==> src/rtl/dmem_arbiter.sv <==
// Two-port arbiter for the single-port data RAM: processor (P) and host loader (H).
// Optional DMEM_ARB_PPRIO_EN: fixed P priority with H starvation guard instead of round-robin.
module dmem_arbiter #(
  parameter int N            = 32,
  parameter int AW           = 17,
  parameter int DEPTH        = 'h8000,
  parameter int STARVE_LIMIT = 8
) (
  input  logic          clk,
  input  logic          rst_n,
  input  logic          p_req,
  input  logic          p_we,
  input  logic [AW-1:0] p_addr,
  input  logic [N-1:0]  p_wdata,
  output logic [N-1:0]  p_rdata,
  output logic          p_ack,
  output logic          p_err,
  input  logic          h_req,
  input  logic          h_we,
  input  logic [AW-1:0] h_addr,
  input  logic [N-1:0]  h_wdata,
  output logic [N-1:0]  h_rdata,
  output logic          h_ack,
  output logic          h_err,
  output logic [AW-1:0] mem_addr,
  output logic          mem_we,
  output logic [N-1:0]  mem_wdata,
  input  logic [N-1:0]  mem_rdata,
  output logic          owner
);

  typedef enum logic [1:0] {ARB, MEM, RESP} state_t;

  localparam logic [AW:0] DEPTH_L = (AW+1)'(DEPTH);

  state_t        state;
  logic          last;
  logic          oor;
  logic          grant_h;
  logic          sel_we;
  logic          sel_oor;
  logic [AW-1:0] sel_addr;
  logic [N-1:0]  sel_wdata;

`ifdef DMEM_ARB_PPRIO_EN
  localparam int CW = $clog2(STARVE_LIMIT + 1);
  localparam logic [CW-1:0] LIMIT_L = CW'(STARVE_LIMIT);

  logic [CW-1:0] starve_cnt;

  // Counts ARB cycles in which H asked and P took the slot.
  always_ff @(posedge clk or negedge rst_n) begin
    if (!rst_n) begin
      starve_cnt <= '0;
    end else if (!h_req) begin
      starve_cnt <= '0;
    end else if (state == ARB) begin
      if (grant_h)
        starve_cnt <= '0;
      else if (p_req && (starve_cnt != LIMIT_L))
        starve_cnt <= starve_cnt + 1'b1;
    end
  end
`endif

  always_comb begin
    grant_h = 1'b0;
    if (p_req && h_req) begin
`ifdef DMEM_ARB_PPRIO_EN
      grant_h = (starve_cnt == LIMIT_L);
`else
      grant_h = ~last;
`endif
    end else begin
      grant_h = h_req;
    end
  end

  always_comb begin
    sel_we    = grant_h ? h_we    : p_we;
    sel_addr  = grant_h ? h_addr  : p_addr;
    sel_wdata = grant_h ? h_wdata : p_wdata;
    sel_oor   = ({1'b0, sel_addr} >= DEPTH_L);
  end

  always_ff @(posedge clk or negedge rst_n) begin
    if (!rst_n) begin
      state     <= ARB;
      mem_we    <= 1'b0;
      mem_addr  <= '0;
      mem_wdata <= '0;
      owner     <= 1'b0;
      last      <= 1'b1;
      oor       <= 1'b0;
    end else begin
      case (state)
        ARB: begin
          if (p_req || h_req) begin
            owner     <= grant_h;
            last      <= grant_h;
            mem_addr  <= sel_addr;
            mem_wdata <= sel_wdata;
            mem_we    <= sel_we & ~sel_oor;
            oor       <= sel_oor;
            state     <= MEM;
          end
        end
        MEM: begin
          mem_we <= 1'b0;
          state  <= RESP;
        end
        RESP:    state <= ARB;
        default: state <= ARB;
      endcase
    end
  end

  // Response is decoded from state so the ack lands exactly in the RAM's data cycle.
  always_comb begin
    p_ack   = 1'b0;
    p_err   = 1'b0;
    p_rdata = '0;
    h_ack   = 1'b0;
    h_err   = 1'b0;
    h_rdata = '0;
    if (state == RESP) begin
      if (owner) begin
        h_ack   = 1'b1;
        h_err   = oor;
        h_rdata = oor ? '0 : mem_rdata;
      end else begin
        p_ack   = 1'b1;
        p_err   = oor;
        p_rdata = oor ? '0 : mem_rdata;
      end
    end
  end

endmodule

==> config.mk <==
export PLATFORM = asap7
export DESIGN_NAME = dmem_arbiter
export DESIGN_NICKNAME = d
export VERILOG_FILES = /design/src/rtl/dmem_arbiter.sv
export SDC_FILE = /design/constraint.sdc
export NUM_CORES = 1
export LEC_CHECK = 0
export CAP_MARGIN = 10
export CELL_PAD_IN_SITES_DETAIL_PLACEMENT = 2
export CELL_PAD_IN_SITES_GLOBAL_PLACEMENT = 2
export CORE_UTILIZATION = 39
export CORNER = WC
export DETAILED_ROUTE_END_ITERATION = 7
export DONT_BUFFER_PORTS = 1
export GPL_TIMING_DRIVEN = 1
export PLACE_DENSITY_LB_ADDON = 0.1
export SYNTH_ARGS = -nofsm -noshare
export SYNTH_HDL_FRONTEND = slang
export SYNTH_SLANG_ARGS = --single-unit
==> constraint.sdc <==
# times in ps, capacitances in fF
create_clock -name clk -period 815 [get_ports clk]
set_input_delay 122.25 -clock clk [delete_from_list [all_inputs] [get_ports clk]]
set_output_delay 122.25 -clock clk [all_outputs]
set_load 3 [all_outputs]
; Word level (Yosys, flattened, before mapping)
; Cells that the tools add are included.
[op_classes]
n_reduce_logical = 6
mux = 21
bitwise_logic = 3
eq_ne = 3
magnitude_cmp = 1
[op_table]
columns = cell, n
row1 = 32-bit 2-to-1 mux, 6
row2 = "17-bit by 16-bit greater-or-equal comparator with 1-bit output, second input constant", 1
row3 = 17-bit 2-to-1 mux, 1
row4 = 1-bit 2-to-1 mux, 11
row5 = 2-bit one-hot mux with 2 select lines, 1
row6 = 2-bit AND reduction, 2
row7 = "2-bit by 1-bit equality test with 1-bit output, second input constant", 1
row8 = "2-bit equality test, second input constant", 1
row9 = 2-bit zero test, 1
row10 = 2-bit 2-to-1 mux, 1
row11 = "2-bit inequality test, second input constant", 1
row12 = 1-bit inverter, 2
row13 = 1-bit one-hot mux with 2 select lines, 1
row14 = 2-bit nonzero test, 1
row15 = 1-bit bitwise AND, 1
row16 = 1-bit logical AND, 1
row17 = 1-bit logical OR, 1
[word_totals]
wordCells = 41
inputBits = 136
ff_bits = 55

; Logic depth before layout (Yosys ltp)
; Gate-level depths: netlist of run 1.
[depth]
ltp_word = 8
depth_mapped = 6
ltp_nobuf = 4

; Worst setup path before layout of run 1
; No wires, ideal clock.
[synth_timing]
path_type = register -> output
start = register state[1]
end = output port h_rdata[10]
slack_ps = 391.9
t_arrival_ps = 300.8
stages_incl_launch_ff = 5
cell_sequence = DFFASRHQNx1 INVx1 AND3x4 BUFx2 AND3x1
[synth_via]
elab_chain_len = 2
[synth_lines]
columns = item, line_no
row1 = "start, declared", 36  ; state_t state;
row2 = "start signal, assigned", 88  ; state <= ARB;
row3 = "start signal, assigned", 105  ; state <= MEM;
row4 = "start signal, assigned", 110  ; state <= RESP;
row5 = 2-bit equality test, 126  ; if (state == RESP) begin
row6 = 32-bit 2-to-1 mux, 126
row7 = "end, declared", 22  ; output logic [N-1:0] h_rdata,
; Every way passes these cells.

; Final worst setup path of run 1
[layout_timing]
start = register oor
end = output port p_err
[layout_via]
elab_chain_len = 2
[layout_lines]
columns = item, line_no
row1 = "start, declared", 38  ; logic oor;
row2 = "start signal, assigned", 104  ; oor <= sel_oor;
row3 = 1-bit 2-to-1 mux, 127  ; if (owner) begin
row4 = 1-bit 2-to-1 mux, 126
row5 = "end, declared", 17  ; output logic p_err,
; Every way passes these cells.

==> metrics.cfg, run 1 <==
[routing]
drt-pass1-iter-count=3
dr_wl_m3_um=593
finalWirelength_um=1520
drt_iter0_drc=161
m2_length_um=556
post_drt_via_cell_ratio=7.77
wl_per_cell_um=2.77
final_antenna_net_count=0
wl_m4_um=211
drc_errors=0
dr_total_vias=4266

[cells_and_area]
syn_to_final_growth_pct=2.75
drive_gt1_frac=0.266
postLayoutCoreUtil=0.415
fin_cells=549
fin_area_um2=57.2
antennaDiodeCount=0
nNetsFinal=599

[power_and_ir_drop]
cellLeakagePower_nw=508
ir_worst_vdd_v=0.00173
p_per_area_nw_per_um2=6490

[synth]
netlist_area_um2=55.7
yosysWarnings=1
syn_avg_cell_area_um2=0.126
ys_seq_area_frac=0.374
synth_cells=443
synth_cell_types=25
ys_ff_latch=55

[floorplanning]
pin_count=255
initial_utilization=0.404
core_um2=138
dieArea_um2=195
row_count=43
die_h_um=14.0
die_x_um=14.0

[critical_path]
r2r_cells=4
path_max_fanout=54
cp-end-kind=output pin
r2r_end=mem_we
arrival_ps=460
worstPathRequired_ps=693
r2r_slack_ps=357
r2r-start=last
critPathLaunchType=register
worst-setup-path-type=reg2out

[clock_network]
numCtsBuffers=5
htreeDepth=2
cts_hold_buf=1
cts_tree=built
cts_root_buf=BUFx4
cts.path.max_buffers=2
cts_setup_buffers=0
insertion_delay_ps=87
path_clk_slew_ps=45
clkSinkCount=55

[global_routing]
grt-ovfl-total=0
grt_pass1_vias=4074
grt_max_degree=56
grt_pass1_wl_um=2220
grt_use_total=0.0904

[run_status]
status=finished clean

[timing]
max_slew_margin=0.161
fin_crit_sh=0.714
setup_viol=0
worst_slew_pin_slew_ps=269
fin_ws_ps=233
max_clock_freq_ghz=1.72
skew_ps=6.02
post-route-min-period_ps=582
slew_viol_final=0
rsz0062_at_grt=no
hold_viol_final=0
tns_ps=0

[place]
gp_congestion=0.573
dpl.hpwl_um=1130
preCtsSetupSlack_ps=274
placed_area_um2=56.2
dp_cells=541
portBuffers=0

[run]
drv_cap=0

[worst_hold_path]
hold_class=in2async

registers in the layout, summed over array words and instances (netlist names):
signal and count:
mem_wdata 32, mem_addr 17, state 2, last 1
mem_we 1, oor 1, owner 1
layer usage:
layer,up-vias,part of all wire,track usage
M7,-,0,0
M6,0,0,0
M5,0,0.10,0.0567
M4,149,0.14,0.0560
M3,374,0.39,0.146
M2,2252,0.37,0.196
M1,1491,-,-
report_power, final:
| group | internal (mW) | switching (mW) |
|---|---|---|
| combinational | 0.0787 | 0.120 |
| clock | 0.0128 | 0.0203 |
| sequential | 0.113 | 0.0254 |
worst max-delay path by stage:
stage	startpoint	to	cells past startpoint
after floorplan	state[1]	h_rdata[10]	4
final	oor	p_err	3
after detailed placement	p_req	mem_we	5
after global routing	oor	p_err	3
after global placement	p_req	mem_we	5
after CTS	oor	h_err	3
worst max-delay path, stage by stage, from the launching register on:
cell and delay, ps:
DFFASRHQNx1 150, BUFx3 118, INVx1 39, AND2x2 50
cells by family after synthesis:
| family | count (synthesis) | share of synthesized area |
|---|---|---|
| AOI/OAI and AO/OA | 157 | 0.289 |
| and+or+nand+nor | 127 | 0.205 |
| buffers and inverters | 103 | 0.130 |
| DFF | 55 | 0.374 |
| other | 1 | 0.000785 |
stage by stage:
| step | hold slack [ps] | power [mW] |
|---|---|---|
| 2_1_floorplan | 79.4 | 0.344 |
| 5_1_grt | 32.2 | 0.388 |
| 4_1_cts | 36.5 | 0.375 |
| 6_report | 33.3 | 0.371 |
| 3_3_place_gp | 95.1 | 0.338 |
| 3_5_place_dp | 95.0 | 0.340 |
final cells by class:
cell class | instances | area [µm²]
Inverter | 56 | 2.52
Tie cell | 55 | 2.41
Timing Repair Buffer | 6 | 0.598
Clock inverter | 1 | 0.117
Fill cell | 922 | 80.7
Clock buffer | 6 | 0.685
Multi-Input combinational cell | 284 | 27.5
Tap cell | 86 | 2.51
Sequential cell | 55 | 20.8
Yosys cell counts, drive strengths merged:
cell type | instances | area share
AOI21 | 3 | 0.0063
AND5 | 1 | 0.0021
AND3 | 67 | 0.11
AND2 | 5 | 0.0089
OA21 | 50 | 0.092
BUF | 47 | 0.085
OR3 | 2 | 0.0031
DFFASRHQN | 55 | 0.37
TIEHI | 1 | 0.00079
OAI21 | 2 | 0.0042
NAND2 | 49 | 0.077
OA211 | 50 | 0.10
AO21 | 51 | 0.080
NOR2 | 2 | 0.0031
INV | 56 | 0.045
AO32 | 1 | 0.0021
AND4 | 1 | 0.0018
layout by cell type (no fill, tap or decap), drive strengths merged:
master and count:
AND5 1, AND3 67, AO32 1, AND4 1
AND2 5, OR3 2, OA211 50, INV 57
DFFASRHQN 55, AOI21 3, OA21 50, TIEHI 55
NAND2 49, NOR2 2, OAI21 2, BUF 12
AO21 51
No activity file was read; power rests on OpenSTA's default activity.
==> run 2, diff against run 1 <==
- CORE_UTILIZATION: 39 -> 36
- clock period: 815 -> 590 ps (I/O delays scaled with it)
==> run 2 against run 1 <==
Against the previous run: clock-buffer cell count unchanged; global-route usage down 0.62 points; sequential share of layout area down 0.23 points; routed wire length about the same; sequential cell count unchanged; critical path type unchanged; largest cell class unchanged.
==> metrics.cfg, run 2 (same netlist as run 1, synthesis figures left out) <==
[power_and_ir_drop]
ir_worst_vdd_v=0.00251  ; +45%
cellLeakagePower_nw=507  ; -0.18%
p_per_area_nw_per_um2=8890  ; +37%

[critical_path]
cp.depth=3  ; unchanged
cp_slowest_cell=DFFASRHQNx1
cp-end-kind=output pin
worst-setup-path-type=reg2out
crit_end=p_rdata[22]
r2r_end=mem_wdata[22]
arrival_ps=430  ; -29 ps
r2r-start=state[1]
critPathLaunch=state[1]
path_max_fanout=34  ; -37%
r2r_slack_ps=156  ; -201 ps
critical_path.top_delay_family=simple AND/OR/NAND/NOR gates
worstPathRequired_ps=501  ; -191 ps
cp_num_buf_inv=1  ; -1
r2r_cells=4  ; unchanged
critPathLaunchType=register
slowest_delay_ps=131  ; -19 ps
path_cells=INVx1 > AND3x4 > AND3x1

[timing]
max_slew_margin=0.158  ; -0.00211
fin_crit_sh=0.879
hold_slack_ps=7.03  ; -26.2 ps
rsz0062_at_grt=no
max_clock_freq_ghz=1.93
slew_viol_final=0  ; unchanged
post-route-min-period_ps=519
hold_viol_final=0  ; unchanged
worst_slew_pin_slew_ps=269  ; +0.675 ps
skew_ps=7.10  ; +1.08 ps
setup_viol=0  ; unchanged
tns_ps=0  ; unchanged

[floorplanning]
dieArea_um2=208  ; +7.1%
die_h_um=14.4  ; +3.5%
pin_count=255  ; unchanged
initial_utilization=0.371  ; -0.0331
core_um2=150  ; +8.9%
row_count=45  ; +4.7%
die_x_um=14.4  ; +3.5%

[cells_and_area]
fill_cells=931  ; +0.98%
largest_reg_flops=32  ; unchanged
drive_gt1_frac=0.269  ; +0.00316
regMostFlops=mem_wdata
multi_input_area_um2=27.5  ; unchanged
most-common-layout-cells=AND3x1 (65), DFFASRHQNx1 (55), TIEHIx1 (55), INVx1 (53), AO21x1 (51)
final_common_cell=AND3x1
seqCellArea_um2=20.8  ; unchanged
syn_to_final_growth_pct=3.40
antennaDiodeCount=0  ; unchanged
largest_registers=mem_wdata: 32 flops, mem_addr: 17 flops, state: 2 flops
nNetsFinal=600  ; +0.17%
postLayoutCoreUtil=0.383  ; -0.0316
fin_cells=555  ; +1.1%
fin_area_um2=57.6  ; +0.64%

[clock_network]
cts_root_buf=BUFx4
insertion_delay_ps=89  ; +2 ps
cts.path.max_buffers=2  ; unchanged
clkSinkCount=55  ; unchanged
cts_tree=built
path_clk_slew_ps=48  ; +4 ps
htreeDepth=2  ; unchanged
numCtsBuffers=5  ; unchanged

[global_routing]
grt_pass1_vias=4140  ; +1.6%
grt-ovfl-total=0  ; unchanged
grt_use_total=0.0842  ; -0.00621
grt_pass1_wl_um=2250  ; +1.7%
grt_max_degree=70  ; +25%

[place]
dpl.hpwl_um=1130  ; -0.12%
gp_congestion=0.567  ; -1.1%
portBuffers=0  ; unchanged
placed_area_um2=56.4  ; +0.34%
dp_cells=546  ; +0.92%

[run_status]
status=finished clean

[routing]
wl_per_cell_um=2.74  ; -1.1%
drt-pass1-iter-count=4  ; +1
drt_iter0_drc=131  ; -19%
post_drt_via_cell_ratio=7.67  ; -1.3%
finalWirelength_um=1520  ; about the same
dr_total_vias=4256  ; -0.23%
final_antenna_net_count=0  ; unchanged
drc_errors=0  ; unchanged

[worst_hold_path]
hold_class=in2async

[run]
drv_cap=0  ; unchanged

-- run 2: final cells by class --
class                   count  area share
multi-input cells         284       0.478
flip-flops and latches     55       0.362
well taps                  90      0.0456
inverters                  56      0.0438
tie cells                  55      0.0418
repair buffers              7      0.0116
clock buffers               6      0.0101
clock inverters             2     0.00684
-- run 2: worst register-to-register path, stage delays in order, from the launching register on --
cell	delay (ps)
DFFASRHQNx1	131
AND2x4	54
OAI21x1	15
BUFx5	88
OA21x2	117
-- run 2: how the worst min path moves through the flow --
stage                      from           to  slack (ps)  depth (start not counted)
final                     rst_n  mem_addr[8]           7                          1
after global routing      p_req         last           3                          2
after CTS                 p_req         last           5                          2
after detailed placement  rst_n         last          62                          0
after global placement    rst_n         last          61                          0
after floorplan           rst_n         last          46                          0
-- run 2: power by group --
part | internal, mW | switching, mW
clock | 0.0150 | 0.0288
sequential | 0.156 | 0.0340
combinational | 0.109 | 0.169
total | 0.280 | 0.231
-- run 2: repair_timing --
action	in CTS	in global routing
endpoints found under the hold margin	55	0
hold buffers	1	0
setup buffers	0	0
-- run 2: through the flow --
stage | setup slack, ps | total power, mW
after floorplan | 201 | 0.476
after global placement | 185 | 0.468
after detailed placement | 179 | 0.472
after CTS | 72.4 | 0.517
after global routing | 58.5 | 0.535
final | 71.3 | 0.512
-- run 2: per-layer routing --
metal / GRT usage / vias up / wire length (µm)
M5: 0.0462 / 0 / 146
M3: 0.147 / 350 / 631
M1: - / 1494 / -
M6: 0 / 0 / 0
M2: 0.174 / 2261 / 543
M4: 0.0524 / 151 / 198
M7: 0 / - / 0
==> run 3, diff against run 2 <==
- ABC_AREA: unset -> 1
- CORE_UTILIZATION: 36 -> 37
==> run 3 against run 2 <==
Against the previous run: routed wire length rose by 0.26%; final cell count up 11%; design area is 10% higher; sequential share of layout area fell by 3.3 points; sequential power shrank 3%; worst setup slack worse by 16 ps; core utilization up 6.1 points; largest cell class unchanged; highest routed layer unchanged.
==> metrics.cfg, run 3 <==
[run]
drv_cap=0  ; unchanged

[cells_and_area]
largest_registers=mem_wdata: 32 flops, mem_addr: 17 flops, state: 2 flops
fin_cells=617  ; +11%
syn_to_final_growth_pct=17.6
final_common_cell=BUFx2
drive_gt1_frac=0.227  ; -0.0420
fill_cells=947  ; +1.7%
nNetsFinal=664  ; +11%
antennaDiodeCount=0  ; unchanged
postLayoutCoreUtil=0.445  ; +0.0614
largest_reg_flops=32  ; unchanged
regMostFlops=mem_wdata
most-common-layout-cells=BUFx2 (97), AND3x1 (66), NOR2x1 (62), INVx1 (60)
fin_area_um2=63.3  ; +10%

[routing]
drt_iter0_drc=133  ; +1.5%
post_drt_via_cell_ratio=6.87  ; -10%
finalWirelength_um=1520  ; +0.26%
dr_total_vias=4237  ; -0.45%
drt-pass1-iter-count=3  ; -1
final_antenna_net_count=0  ; unchanged
wl_per_cell_um=2.47  ; -9.8%
drc_errors=0  ; unchanged

[timing]
hold_slack_ps=19.9  ; +12.9 ps
hold_viol_final=0  ; unchanged
skew_ps=4.04  ; -3.06 ps
max_clock_freq_ghz=1.87  ; -3.1%
slew_viol_final=0  ; unchanged
rsz0062_at_grt=no
fin_crit_sh=0.907  ; +0.0278
post-route-min-period_ps=535  ; +16.4 ps
fin_ws_ps=54.9  ; -16.4 ps
tns_ps=0  ; unchanged
worst_slew_pin_slew_ps=220  ; -49.3 ps
max_slew_margin=0.313  ; +0.154
setup_viol=0  ; unchanged

[synth]
yosys.area.top_type=DFFASRHQNx1
synth_ff_type=DFFASRHQNx1
ys_ff_latch=55  ; unchanged
synth_top_area_frac=0.387  ; +0.0129
synth_cell_types=19  ; -24%
ys_seq_area_frac=0.387  ; +0.0129
syn_avg_cell_area_um2=0.135  ; +7.1%
synth_cells=400  ; -9.7%
yosysWarnings=1  ; unchanged
async_flop_share=1.00  ; unchanged
post-synth-top-count-cell=AND3x1
ys_top_cells_by_area=DFFASRHQNx1 (39%), OAI22x1 (13%), OAI21x1 (11%), AND3x1 (11%), NOR2x1 (10%)
synth_common_cells=AND3x1 (66), NOR2x1 (62), INVx1 (60)
netlist_area_um2=53.8  ; -3.3%

[global_routing]
grt_pass1_wl_um=2250  ; -0.35%
grt_max_degree=66  ; -5.7%
grt_pass1_vias=4201  ; +1.5%
grt-ovfl-total=0  ; unchanged
grt_use_total=0.0903  ; +0.00610

[critical_path]
worst-setup-path-type=reg2out
arrival_ps=447  ; +16 ps
cp-end-kind=output pin
r2r_slack_ps=129  ; -28 ps
r2r_cells=6  ; +2
worstPathRequired_ps=501  ; about the same
path_max_fanout=34  ; unchanged
critPathLaunchType=register
r2r-start=state[0]
r2r_end=mem_wdata[4]

[floorplanning]
dieArea_um2=198  ; -5.1%
core_um2=142  ; -5.2%
die_h_um=14.1  ; -2.6%
initial_utilization=0.378  ; +0.00738
row_count=44  ; -2.2%
die_x_um=14.1  ; -2.6%
pin_count=255  ; unchanged

[place]
preCtsSetupSlack_ps=161  ; -18.3 ps
dpl.hpwl_um=1070  ; -5.3%
gp_congestion=0.545  ; -3.7%
portBuffers=0  ; unchanged
placed_area_um2=55.4  ; -1.9%
dp_cells=513  ; -6.0%

[clock_network]
insertion_delay_ps=86  ; -3 ps
cts_tree=built
cts.path.max_buffers=2  ; unchanged
path_clk_slew_ps=46  ; -3 ps
cts_root_buf=BUFx4
numCtsBuffers=5  ; unchanged
htreeDepth=2  ; unchanged
clkSinkCount=55  ; unchanged

[run_status]
status=finished clean

[power_and_ir_drop]
power_mw=0.532  ; +3.8%
ir_worst_vdd_v=0.00178  ; -29%
p_per_area_nw_per_um2=8400  ; -5.6%
cellLeakagePower_nw=551  ; +8.6%

[worst_hold_path]
hold_class=in2async

## run 3: cell types whose count changed in the layout (fill, tap and decap cells not counted), moves of 7 or more
cell     previous run  this run
OAI21x1             2        50
OAI22x1             0        47
AO21x1             51         5
OA211x2            50         0
BUFx2               5        97
INVx1              53        60
NAND2x1            49         4
NOR2x1              2        62
OA21x2             50         0
## run 3: layout make-up
cell class | count | area (µm²) | area share
Clock buffer | 7 | 0.758 | 0.0120
Clock inverter | 1 | 0.102 | 0.00161
Inverter | 62 | 2.77 | 0.0437
Multi-Input combinational cell | 244 | 25.8 | 0.407
Sequential cell | 55 | 20.8 | 0.329
Tap cell | 88 | 2.57 | 0.0405
Tie cell | 55 | 2.41 | 0.0380
Timing Repair Buffer | 105 | 8.08 | 0.128
## run 3: what timing repair did
item	4_1_cts	5_1_grt
hold buffers	92	4
setup buffers	0	0
hold endpoints to repair	102	9
## run 3: worst max path at each step
stage	startpoint	end	slack, ps
after floorplan	state[1]	h_rdata[23]	203
after global placement	state[1]	h_rdata[0]	164
after detailed placement	state[1]	h_rdata[26]	161
after CTS	state[1]	h_rdata[26]	52
after global routing	state[1]	h_rdata[30]	31
final	state[1]	p_rdata[30]	55
## run 3: worst max-delay path: stages (launching register included)
cell and delay, ps:
DFFASRHQNx1 107, INVx1 41, AND3x1 45, BUFx3 75, AND3x1 81
## run 3: kinds of logic after synthesis
family / Yosys count / share of synthesized area
other cells: 1 / 0.000812
flops: 55 / 0.387
compound gates: 107 / 0.255
simple gates: 137 / 0.225
buf+inv: 100 / 0.133
## run 3: routing by layer
layer  track usage  share of wire  wire, µm  vias to the layer above
M7               0              0         0                        -
M6               0              0         0                        0
M5          0.0560           0.11       166                        0
M4          0.0534           0.13       205                      168
M3           0.165           0.44       669                      336
M2           0.174           0.32       482                     2214
M1               -              -         -                     1519
## run 3: power by group
group | leakage, nW | switching (mW) | internal, mW
registers | 131 | 0.0330 | 0.151
logic | 406 | 0.190 | 0.111
clock network | 14.3 | 0.0278 | 0.0187
